**src/rtl/sum_uart_pkg.sv**
```systemverilog
// Shared types and constants for the sum_uart_tx serial transmitter.
// Frame-length constants cover both builds (with and without SUM_UART_PARITY_EN).
package sum_uart_pkg;

  typedef enum logic [2:0] {
    IDLE,
    START,
    DATA,
    PARITY,
    STOP
  } tx_state_t;

  localparam int DATA_BITS            = 8;
  localparam int FRAME_BITS_NO_PARITY = DATA_BITS + 2;
  localparam int FRAME_BITS_PARITY    = DATA_BITS + 3;

  // Clocks from one transfer edge to the next when valid is held high.
  function automatic int frame_period(input int clks_per_bit, input bit parity_en);
    return (parity_en ? FRAME_BITS_PARITY : FRAME_BITS_NO_PARITY) * clks_per_bit + 1;
  endfunction

endpackage

```
**src/rtl/sum_uart_tx_if.sv**
```systemverilog
// Byte handshake between the running-sum stage (master) and the UART transmitter (slave).
interface sum_uart_tx_if;
  logic [7:0] data_i;
  logic       valid_i;
  logic       ready_o;

  modport master (output data_i, output valid_i, input  ready_o);
  modport slave  (input  data_i, input  valid_i, output ready_o);
endinterface

```
**src/rtl/sum_uart_baud.sv**
```systemverilog
// Bit-period timer: counts 0..CLKS_PER_BIT-1, holds at the terminal count and
// flags it with tick; clear restarts the count on every state or bit change.
module sum_uart_baud #(
  parameter int CLKS_PER_BIT = 16
) (
  input  logic clk,
  input  logic rst,
  input  logic clear,
  output logic tick
);

  localparam int            W  = $clog2(CLKS_PER_BIT);
  localparam logic [W-1:0]  TC = W'(CLKS_PER_BIT - 1);

  logic [W-1:0] r_cnt;

  // NOTE: sequential state uses non-blocking assignments so every flop samples
  // pre-edge values, independent of block ordering.
  always_ff @(posedge clk) begin
    if (rst || clear) begin
      r_cnt <= '0;
    end else if (r_cnt != TC) begin
      r_cnt <= r_cnt + W'(1);
    end
  end

  assign tick = (r_cnt == TC);

endmodule

```
**src/rtl/sum_uart_tx.sv**
```systemverilog
// UART transmitter for the running-sum byte stream: 8N1 frames, LSB first.
// Define SUM_UART_PARITY_EN to insert an even-parity bit between data and stop.
module sum_uart_tx
  import sum_uart_pkg::*;
#(
  parameter int CLKS_PER_BIT = 16
) (
  input  logic                 clk,
  input  logic                 rst,
  sum_uart_tx_if.slave         s_if,
  output logic                 tx_o,
  output logic                 busy_o
);

  tx_state_t  r_state;
  logic       r_tx;
  logic [7:0] r_shift;
  logic [2:0] r_bit_idx;
`ifdef SUM_UART_PARITY_EN
  logic       r_parity;
`endif

  logic w_tick;
  logic w_clear;
  logic w_transfer;

  assign s_if.ready_o = (r_state == IDLE) && !rst;
  assign w_transfer   = s_if.valid_i && s_if.ready_o;
  // Counter sits at zero while idle and restarts each time a bit period ends.
  assign w_clear      = (r_state == IDLE) || w_tick;

  sum_uart_baud #(
    .CLKS_PER_BIT (CLKS_PER_BIT)
  ) u_baud (
    .clk   (clk),
    .rst   (rst),
    .clear (w_clear),
    .tick  (w_tick)
  );

  // NOTE: synchronous reset puts every register, including the shift register,
  // into a known state so an aborted frame leaves nothing behind.
  always_ff @(posedge clk) begin
    if (rst) begin
      r_state   <= IDLE;
      r_tx      <= 1'b1;
      r_shift   <= '0;
      r_bit_idx <= '0;
`ifdef SUM_UART_PARITY_EN
      r_parity  <= 1'b0;
`endif
    end else begin
      case (r_state)
        IDLE: begin
          if (w_transfer) begin
            r_shift <= s_if.data_i;
            r_tx    <= 1'b0;
            r_state <= START;
`ifdef SUM_UART_PARITY_EN
            r_parity <= ^s_if.data_i;
`endif
          end
        end

        START: begin
          if (w_tick) begin
            r_tx    <= r_shift[0];
            r_state <= DATA;
          end
        end

        DATA: begin
          if (w_tick) begin
            if (r_bit_idx == 3'(DATA_BITS - 1)) begin
              r_bit_idx <= '0;
`ifdef SUM_UART_PARITY_EN
              r_tx      <= r_parity;
              r_state   <= PARITY;
`else
              r_tx      <= 1'b1;
              r_state   <= STOP;
`endif
            end else begin
              r_bit_idx <= r_bit_idx + 3'd1;
              r_shift   <= {1'b0, r_shift[7:1]};
              r_tx      <= r_shift[1];
            end
          end
        end

`ifdef SUM_UART_PARITY_EN
        PARITY: begin
          if (w_tick) begin
            r_tx    <= 1'b1;
            r_state <= STOP;
          end
        end
`endif

        STOP: begin
          if (w_tick) begin
            r_state <= IDLE;
          end
        end

        default: begin
          r_tx    <= 1'b1;
          r_state <= IDLE;
        end
      endcase
    end
  end

  assign tx_o   = r_tx;
  assign busy_o = (r_state != IDLE);

endmodule

```
**src/flat_wrapper.sv**
```systemverilog
// flat-port wrapper written by rule: the top's interface ports become plain ports
module sum_uart_tx_flat import sum_uart_pkg::*;
#(
  parameter int CLKS_PER_BIT = 16
)
  (clk, rst, tx_o, busy_o, s_if_data_i, s_if_valid_i, s_if_ready_o);
  sum_uart_tx_if s_if_i ();
  input  logic clk;
  input  logic rst;
  output logic tx_o;
  output logic busy_o;
  input wire logic [$bits(s_if_i.data_i)-1:0] s_if_data_i;
  input wire logic [$bits(s_if_i.valid_i)-1:0] s_if_valid_i;
  output wire logic [$bits(s_if_i.ready_o)-1:0] s_if_ready_o;
  assign s_if_i.data_i = s_if_data_i;
  assign s_if_i.valid_i = s_if_valid_i;
  assign s_if_ready_o = s_if_i.ready_o;
  sum_uart_tx #(.CLKS_PER_BIT(CLKS_PER_BIT)) u_core (.clk(clk), .rst(rst), .s_if(s_if_i), .tx_o(tx_o), .busy_o(busy_o));
endmodule
```
**config.mk**
```make
export PLATFORM = asap7
export DESIGN_NAME = sum_uart_tx_flat
export DESIGN_NICKNAME = d
export VERILOG_FILES = /design/src/rtl/sum_uart_pkg.sv /design/src/rtl/sum_uart_tx_if.sv /design/src/rtl/sum_uart_baud.sv /design/src/rtl/sum_uart_tx.sv /design/src/flat_wrapper.sv
export SDC_FILE = /design/constraint.sdc
export NUM_CORES = 1
export LEC_CHECK = 0
export ABC_AREA = 0
export BUFFER_PORTS_ARGS = -buffer_cell BUFx2_ASAP7_75t_R
export CAP_MARGIN = 15
export CORE_MARGIN = 0.75
export CORE_UTILIZATION = 35
export CORNER = WC
export CTS_BUF_LIST = BUFx8_ASAP7_75t_R
export CTS_CLUSTER_DIAMETER = 40
export DETAILED_ROUTE_END_ITERATION = 10
export HOLD_SLACK_MARGIN = 6.0
export PLACE_DENSITY = 0.58
export SLEW_MARGIN = 20
export SYNTH_ARGS = -nofsm -noshare
export SYNTH_HDL_FRONTEND = slang
export SYNTH_SLANG_ARGS = --single-unit
```
**constraint.sdc**
```tcl
# times in ps, capacitances in fF
create_clock -name clk -period 939 [get_ports clk]
set_input_delay 140.85 -clock clk [delete_from_list [all_inputs] [get_ports clk]]
set_output_delay 140.85 -clock clk [all_outputs]
set_load 0.5 [all_outputs]
```
==> reports/results.ini, run 1 <==
[detailed_routing]
via_per_inst=5.722
routed_wl_um=254
routedWlPerCell_um=1.443
vias=1007
routed-wl-m4_um=15
dr_wl_m3_um=117
drt_iter0_markers=28
drt.antenna.violating_nets=0
wl_m2_um=112
dr.pass1.iters=2
post-route-drc-count=0

[sta]
period_minus_slack_ps=533.1
max_slew.worst_pin.slew_ps=228.0
setup_violations=0
setup_tns_ps=0
slew_headroom_pct=28.75
rsz0062_at_grt=false
timing_hold_violations_final=0
finClkSkew_ps=2.520
fin_crit_sh_pct=56.77
fmax_ghz=1.876
slew_viol_final=0
fin_hold_ws_ps=101.2

[critical_path]
required_ps=798
timing.rr.start=u_core.r_state[1]
cp_slowest_cell=DFFHQNx1
cp_max_fo=20
startpoint_type=flip-flop
path_class=flip-flop to output port
worst-path-buf-inv=1
arrival_ps=392
critPathMaxStageDelay_ps=160
path_delay_family=flip-flops
cp-startpoint=u_core.r_state[1]
cp-end-kind=output port
crit_path_cell_trace=NAND3x1, NOR2x1, BUFx2

[floorplanning]
dieArea_um2=69.84
die_x_um=8.357
initial_core_util_pct=35.84
ios=14
core_um2=45.93
die_y_um=8.357
num_rows=25

[yosys]
synth_nets=134
syn_area_um2=16.46
synth_top_area_share_pct=33.66
ys_warn_count=1
synth_largest_area_cell=DFFHQNx1
syn_avg_cell_area_um2=0.1338
ys_seq_area_share_pct=33.66
synth_cell_types=29
ys_ff_latch=19
postSynthCellCount=123
synth_area_leaders=DFFHQNx1, BUFx6f, OA21x2, AO221x1, BUFx8

[global_route]
grt_pass1_wl_um=420
grt_pass1_vias=951
track_usage_pct=4.912
gr-total-overflow=0
grt_max_degree=21

[cells_and_area]
num-nets-final=138
instances_no_fill=176
final_cell_mix=DFFHQNx1, INVx1, BUFx2
mostFrequentLayoutCell=DFFHQNx1
final_layout_size_suffix_gt1_share_pct=36.51
fillers=246
area_growth_pct=5.313
antenna_cells=0

[clocking]
cts_buffer_depth=2
cts_tree=done
cts_buffers=3
root_buffer=BUFx8
cts_hold_buf=0
postCtsSetupBuffers=0
cts-htree-levels=1
post_cts_resized=0
clkTransAtPathRegs_ps=23
clock_latency_ps=63
cts.sinks=19

[placed_design]
place.gp.congestion=0.4951
portBuffers=13
place_hpwl_um=192.5
dp_cells=172

[power_and_ir_drop]
p_leak_nw=190.2
power_density_nw_per_um2=2435
ir_drop_mv=0.5505

[hold_path]
holdCritStartpoint=u_core.r_shift[7]
hp-class=flip-flop to flip-flop

[run]
max-cap-violations=0

[outcome]
status=complete, no violations

==> layer usage <==
| metal | GRT usage, % | vias up | share of wire (%) |
|---|---|---|---|
| M5 | 1.720 | 0 | 3.5 |
| M7 | 0 | - | 0 |
| M3 | 8.924 | 39 | 46 |
| M1 | - | 430 | - |
| M6 | 0 | 0 | 0 |
| M2 | 11.27 | 527 | 44 |
| M4 | 2.121 | 11 | 5.9 |
==> kinds of logic after synthesis <==
| family | Yosys count | synth area share (%) |
|---|---|---|
| AO/OA/AOI/OAI | 31 | 23.38 |
| flip-flops | 19 | 33.66 |
| buffers and inverters | 32 | 17.63 |
| AND/OR/NAND/NOR | 38 | 22.41 |
| XOR/XNOR | 3 | 2.923 |
==> sequential cells by signal, indices dropped and copies added (netlist names) <==
name,flops
u_core.r_shift,8
u_core.u_baud.r_cnt,4
u_core.r_bit_idx,3
u_core.r_state,3
u_core.tx_o,1
==> synthesized netlist by cell type <==
cell type,number
NAND3x1,1
BUFx2,1
NOR2x1,4
AND3x1,8
OR5x1,1
AO221x1,6
OAI21x1,2
AND2x2,3
NOR3x1,1
OR5x2,1
AOI21x1,2
OA211x2,6
AOI221x1,1
OA21x2,11
OR4x1,3
OA31x2,1
OR2x2,1
XOR2x2,3
NAND2x1,6
DFFHQNx1,19
OR3x1,5
AOI211x1,1
AND4x1,1
INVx1,18
BUFx8,5
AO21x1,1
OR4x2,2
BUFx6f,8
AND4x2,1
==> final timing paths <==
path | endpoint | slack (ps) | cells past startpoint
setup / recovery | s_if_ready_o | 406 | 3
hold / removal | u_core.r_shift[7] | 101 | 2
setup reg to reg | u_core.r_shift[2] | 465 | 4
hold reg to reg | u_core.r_shift[7] | 101 | 2
==> power breakdown <==
part           leakage, nW  internal, W  switching, W   total (W)
sequential            50.6    0.0000202   0.000000829   0.0000211
combinational          129   0.00000328    0.00000273  0.00000614
clock                 10.6   0.00000872    0.00000624   0.0000150
total                  190    0.0000322    0.00000979   0.0000422
==> stage by stage <==
stage | util (%) | cell area (µm²) | worst slack (ps) | total power (W)
final | 37.75 | 17.34 | 405.9 | 0.00004222
after global routing | 37.75 | 17.34 | 392.2 | 0.00004370
after CTS | 37.75 | 17.34 | 404.3 | 0.00004271
after detailed placement | 36.48 | 16.75 | 465.6 | 0.00002791
after global placement | 36.48 | 16.75 | 470.3 | 0.00002789
after floorplan | - | 16.46 | 514.8 | 0.00002865
==> worst min-delay path: stages, from the launching register on <==
cell and delay (ps):
DFFHQNx1 76, OR2x2 33, OAI21x1 12
==> layout make-up <==
cell class              count  area, µm²  area share [%]
clock buffers               3     0.5249           3.028
clock inverters             1    0.05832          0.3364
inverters                  18     0.7873           4.542
multi-input cells          72      8.019           46.26
flip-flops and latches     19      5.540           31.96
well taps                  50      1.458           8.410
repair buffers             13     0.9477           5.467
Power figures use the tool's default switching activity.
==> inputs of run 2 (changes only) <==
--- a/config.mk
+++ b/config.mk
@@ -15,7 +15,7 @@
 export CTS_CLUSTER_DIAMETER = 40
 export DETAILED_ROUTE_END_ITERATION = 10
 export HOLD_SLACK_MARGIN = 6.0
-export PLACE_DENSITY = 0.58
+export PLACE_DENSITY = 0.6
 export SLEW_MARGIN = 20
 export SYNTH_ARGS = -nofsm -noshare
 export SYNTH_HDL_FRONTEND = slang
==> constraint.sdc (replaced) <==
# times in ps, capacitances in fF
create_clock -name clk -period 460 [get_ports clk]
set_input_delay 69 -clock clk [delete_from_list [all_inputs] [get_ports clk]]
set_output_delay 69 -clock clk [all_outputs]
set_load 0.5 [all_outputs]
==> reports/results.ini, run 2 (synthesis results as in run 1) <==
[outcome]
status=complete, no violations  ; unchanged

[cells_and_area]
final_layout_size_suffix_gt1_share_pct=39.85  ; was 36.51%
area_growth_pct=8.413  ; was 5.313%
mostFrequentLayoutCell=BUFx2  ; was DFFHQNx1
largest_reg_flops=8  ; unchanged
final_cell_mix=BUFx2, DFFHQNx1, INVx1  ; was DFFHQNx1, INVx1, BUFx2
num-nets-final=145  ; was 138
antenna_cells=0  ; unchanged
reg_top3=u_core.r_shift (8), u_core.u_baud.r_cnt (4)  ; unchanged
regMostFlops=u_core.r_shift  ; unchanged

[sta]
slew_viol_final=0  ; unchanged
finClkSkew_ps=3.653  ; was 2.520 ps
setup_violations=0  ; unchanged
period_minus_slack_ps=418.8
fin_crit_sh_pct=91.05
max_slew.worst_pin.slew_ps=150.7  ; was 228.0 ps
slew_headroom_pct=52.89  ; was 28.75%
fmax_ghz=2.388
setup_tns_ps=0  ; unchanged
rsz0062_at_grt=false  ; unchanged
timing_hold_violations_final=0  ; unchanged

[hold_path]
hp-class=primary input to flip-flop  ; was flip-flop to flip-flop

[floorplanning]
ios=14  ; unchanged
core_um2=45.93  ; unchanged
die_y_um=8.357  ; unchanged
dieArea_um2=69.84  ; unchanged
initial_core_util_pct=35.84  ; unchanged
num_rows=25  ; unchanged
die_x_um=8.357  ; unchanged

[power_and_ir_drop]
power_density_nw_per_um2=4882  ; was 2435 nW/µm²
ir_drop_mv=1.237  ; was 0.5505 mV
power_w=0.00008713  ; was 0.00004222 W
p_leak_nw=199.5  ; was 190.2 nW

[run]
max-cap-violations=0  ; unchanged

[clocking]
cts_buffers=3  ; unchanged
cts-htree-levels=1  ; unchanged
postCtsSetupBuffers=0  ; unchanged
root_buffer=BUFx8  ; unchanged
post_cts_resized=0  ; unchanged
cts_buffer_depth=2  ; unchanged
cts.sinks=19  ; unchanged
cts_hold_buf=0  ; unchanged
clock_latency_ps=64  ; was 63 ps
cts_tree=done  ; unchanged
clkTransAtPathRegs_ps=21  ; was 23 ps

[detailed_routing]
routedWlPerCell_um=1.443  ; about the same
post-route-drc-count=0  ; unchanged
via_per_inst=5.814  ; was 5.722
drt.antenna.violating_nets=0  ; unchanged
vias=1064  ; was 1007
dr.pass1.iters=3  ; was 2
drt_iter0_markers=41  ; was 28
routed_wl_um=264  ; was 254 µm

[critical_path]
startpoint_type=flip-flop  ; unchanged
crit_path_frequent_cell=OR4x1
cp-end-kind=flip-flop  ; was output port
critPathMaxStageDelay_ps=98  ; was 160 ps
cp_slowest_cell=DFFHQNx1  ; unchanged
required_ps=519  ; was 798 ps
path_class=flip-flop to flip-flop  ; was flip-flop to output port
arrival_ps=478  ; was 392 ps
crit_path_cell_trace=OR4x1, OR4x1, BUFx2, AO221x1, OA211x2  ; was NAND3x1, NOR2x1, BUFx2
cp_max_fo=8  ; was 20

[placed_design]
place.gp.congestion=0.5049  ; was 0.4951
portBuffers=13  ; unchanged
place_hpwl_um=195.7  ; was 192.5 µm

[global_route]
grt_use_m4_pct=2.364  ; was 2.121%
grt_pass1_vias=1036  ; was 951
grt_max_degree=16  ; was 21
grt_busiest_layer=M2  ; unchanged
grt_use_m3_pct=9.770  ; was 8.924%
grtUsagem2_pct=11.49  ; was 11.27%
grt_pass1_wl_um=451  ; was 420 µm
gr-total-overflow=0  ; unchanged
track_usage_pct=5.159  ; was 4.912%

==> run 2: changes by cell type in the layout (fill, tap and decap cells not counted) <==
cell and change:
BUFx2 +7
==> run 2: final cells by class <==
type | instances | area (µm²)
clock buffer | 3 | 0.5249
clock inverter | 1 | 0.05832
fill | 232 | 28.08
inverter | 18 | 0.7873
multi-input combinational | 72 | 8.019
sequential | 19 | 5.540
tap | 50 | 1.458
timing repair buffer | 20 | 1.458
==> run 2: metal layers <==
metal	part of all wire, %	up-vias	wire length, µm
M5	3.0	0	8
M1	-	444	-
M6	0	0	0
M2	42	569	110
M4	6.4	12	17
M7	0	-	0
M3	48	39	126
==> run 2: final timing paths <==
kind	startpoint	to	slack (ps)	depth (start not counted)
worst max-delay path	u_core.u_baud.r_cnt[1]	u_core.r_shift[2]	41	5
worst min-delay path	rst	u_core.r_state[2]	38	2
worst max register to register	u_core.u_baud.r_cnt[1]	u_core.r_shift[2]	41	5
worst min register to register	u_core.r_shift[7]	u_core.r_shift[7]	102	2
==> run 2: worst max-delay path, delay by kind of cell, from the launching register on <==
kind,cells,cell delay (ps)
AO/OA/AOI/OAI,2,101
buffers and inverters,1,48
flip-flops,1,98
AND/OR/NAND/NOR,2,167
==> run 2: stage by stage <==
stage | utilization (%) | hold WS (ps) | instance area [µm²] | cells | setup slack [ps]
after floorplan | - | 91.47 | 16.46 | 123 | 35.82
after global placement | 37.59 | 101.5 | 17.26 | 179 | 48.61
after detailed placement | 37.59 | 102.4 | 17.26 | 179 | 45.66
after CTS | 38.86 | 39.09 | 17.85 | 183 | 43.00
after global routing | 38.86 | 40.56 | 17.85 | 183 | 30.17
final | 38.86 | 38.10 | 17.85 | 183 | 41.18
==> run 2: power breakdown <==
group	switching [W]	internal, W	leakage, nW
clock	0.0000129	0.0000178	10.6
combinational	0.00000640	0.00000736	138
sequential	0.00000117	0.0000413	50.6
total	0.0000205	0.0000665	199
==> inputs of run 3 (changes only) <==
--- a/config.mk
+++ b/config.mk
@@ -5,17 +5,16 @@
 export SDC_FILE = /design/constraint.sdc
 export NUM_CORES = 1
 export LEC_CHECK = 0
-export ABC_AREA = 0
 export BUFFER_PORTS_ARGS = -buffer_cell BUFx2_ASAP7_75t_R
 export CAP_MARGIN = 15
 export CORE_MARGIN = 0.75
-export CORE_UTILIZATION = 35
+export CORE_UTILIZATION = 29
 export CORNER = WC
 export CTS_BUF_LIST = BUFx8_ASAP7_75t_R
 export CTS_CLUSTER_DIAMETER = 40
 export DETAILED_ROUTE_END_ITERATION = 10
 export HOLD_SLACK_MARGIN = 6.0
-export PLACE_DENSITY = 0.6
+export PLACE_DENSITY = 0.53
 export SLEW_MARGIN = 20
 export SYNTH_ARGS = -nofsm -noshare
 export SYNTH_HDL_FRONTEND = slang
==> reports/results.ini, run 3 (synthesis results as in run 1) <==
[sta]
finClkSkew_ps=2.209  ; was 3.653 ps
setup_tns_ps=0  ; unchanged
max_slew.worst_pin.slew_ps=156.3  ; was 150.7 ps
slew_headroom_pct=51.16  ; was 52.89%
fmax_ghz=2.485  ; was 2.388 GHz
period_minus_slack_ps=402.4  ; was 418.8 ps
timing_hold_violations_final=0  ; unchanged
rsz0062_at_grt=false  ; unchanged
fin_crit_sh_pct=87.48  ; was 91.05%
setup_violations=0  ; unchanged
slew_viol_final=0  ; unchanged

[placed_design]
dp_cells=184  ; was 179
place.gp.congestion=0.5007  ; was 0.5049
place_hpwl_um=199.8  ; was 195.7 µm
portBuffers=13  ; unchanged

[cells_and_area]
mostFrequentLayoutCell=BUFx2  ; unchanged
antenna_cells=0  ; unchanged
area_growth_pct=9.565  ; was 8.413%
final_layout_size_suffix_gt1_share_pct=39.55  ; was 39.85%
largest_reg_flops=8  ; unchanged
num-nets-final=146  ; was 145
regMostFlops=u_core.r_shift  ; unchanged
fillers=283  ; was 232
final_cell_mix=BUFx2, INVx1, DFFHQNx1  ; was BUFx2, DFFHQNx1, INVx1
reg_top3=u_core.r_shift (8), u_core.u_baud.r_cnt (4)  ; unchanged
instances_no_fill=188  ; was 183

[clocking]
cts_buffer_depth=2  ; unchanged
root_buffer=BUFx8  ; unchanged
cts-htree-levels=1  ; unchanged
postCtsSetupBuffers=0  ; unchanged
cts.sinks=19  ; unchanged
clkTransAtPathRegs_ps=21  ; about the same
cts_hold_buf=0  ; unchanged
cts_tree=done  ; unchanged
post_cts_resized=0  ; unchanged
clock_latency_ps=63  ; was 64 ps
cts_buffers=3  ; unchanged

[detailed_routing]
dr.pass1.iters=4  ; was 3
post-route-drc-count=0  ; unchanged
drt.antenna.violating_nets=0  ; unchanged
routedWlPerCell_um=1.484  ; was 1.443 µm
via_per_inst=5.697  ; was 5.814
drt_iter0_markers=40  ; was 41
vias=1071  ; was 1064
routed_wl_um=279  ; was 264 µm

[power_and_ir_drop]
power_density_nw_per_um2=4815  ; was 4882 nW/µm²
p_int_w=0.00006646  ; was 0.00006645 W
combPwrFrac_pct=16.0  ; about the same
power.share.sequential_pct=49.2  ; was 48.8%
p_clk_share_pct=34.7  ; was 35.3%
ir_drop_mv=1.332  ; was 1.237 mV
switching_share_pct=23.24  ; was 23.50%
p_leak_nw=201.0  ; was 199.5 nW
p_sw_w=0.00002018  ; was 0.00002048 W

[floorplanning]
die_y_um=9.034  ; was 8.357 µm
dieArea_um2=81.61  ; was 69.84 µm²
core_um2=54.72  ; was 45.93 µm²
initial_core_util_pct=30.08  ; was 35.84%
die_x_um=9.034  ; was 8.357 µm
num_rows=27  ; was 25
ios=14  ; unchanged

[hold_path]
hp-class=primary input to flip-flop  ; unchanged

[critical_path]
cp-end-kind=flip-flop  ; unchanged
arrival_ps=449  ; was 478 ps
path_class=flip-flop to flip-flop  ; unchanged
cp_max_fo=7  ; was 8
startpoint_type=flip-flop  ; unchanged
required_ps=507  ; was 519 ps

[global_route]
grt_pass1_vias=1087  ; was 1036
grt_pass1_wl_um=474  ; was 451 µm
gr-total-overflow=0  ; unchanged
grt_max_degree=20  ; was 16
track_usage_pct=4.711  ; was 5.159%

[run]
max-cap-violations=0  ; unchanged

[outcome]
status=complete, no violations  ; unchanged

## run 3: cell count changes in the layout (fill, tap and decap cells not counted)
| cell | before | now |
|---|---|---|
| BUFx3 | 0 | 1 |
| INVx1 | 18 | 19 |
| INVx2 | 1 | 0 |
## run 3: path summary, 6_finish.rpt
| check | from | endpoint | slack [ps] | depth (start not counted) |
|---|---|---|---|---|
| min reg2reg | u_core.r_shift[7] | u_core.r_shift[7] | 103 | 2 |
| min | rst | u_core.r_state[2] | 38 | 2 |
| max reg2reg | u_core.u_baud.r_cnt[1] | u_core.r_bit_idx[2] | 58 | 5 |
| max | u_core.u_baud.r_cnt[1] | u_core.r_bit_idx[2] | 58 | 5 |
## run 3: power by group through the flow
stage          Sequential (W)  Clock (W)  Combinational [W]
5_1_grt             0.0000429  0.0000315          0.0000148
3_3_place_gp        0.0000440          0          0.0000139
3_5_place_dp        0.0000440          0          0.0000139
2_1_floorplan       0.0000436          0          0.0000147
4_1_cts             0.0000428  0.0000305          0.0000140
6_report            0.0000428  0.0000302          0.0000139
## run 3: stage by stage
| step | utilization [%] | hold slack [ps] | power (W) | instance area (µm²) | setup WS (ps) |
|---|---|---|---|---|---|
| 2_1_floorplan | - | 91.47 | 0.00005826 | 16.46 | 35.82 |
| 3_3_place_gp | 31.92 | 101.2 | 0.00005786 | 17.47 | 57.73 |
| 4_1_cts | 32.96 | 38.02 | 0.00008728 | 18.04 | 57.60 |
| 3_5_place_dp | 31.92 | 102.9 | 0.00005789 | 17.47 | 53.59 |
| 6_report | 32.96 | 38.09 | 0.00008684 | 18.04 | 57.60 |
| 5_1_grt | 32.96 | 40.48 | 0.00008919 | 18.04 | 46.64 |
## run 3: worst max-delay path, cell delays in order, from the launching register on
cell      delay [ps]
DFFHQNx1          98
OR4x1             69
BUFx2             44
OR5x2             93
XOR2x2            55
AND2x2            28
## run 3: final cells by class
| type | count | area (µm²) | area share [%] |
|---|---|---|---|
| multi-input combinational | 72 | 8.019 | 44.46 |
| sequential | 19 | 5.540 | 30.72 |
| tap | 54 | 1.575 | 8.731 |
| timing repair buffer | 21 | 1.545 | 8.569 |
| inverter | 18 | 0.7873 | 4.365 |
| clock buffer | 3 | 0.5249 | 2.910 |
| clock inverter | 1 | 0.04374 | 0.2425 |
## run 3: metal layers
metal  GRT usage [%]  vias to the layer above  routed length [µm]
M1                 -                      446                   -
M5             1.421                        0                   9
M7                 0                        -                   0
M4             1.982                        9                  18
M3             9.003                       42                 134
M2             10.53                      574                 117
M6                 0                        0                   0
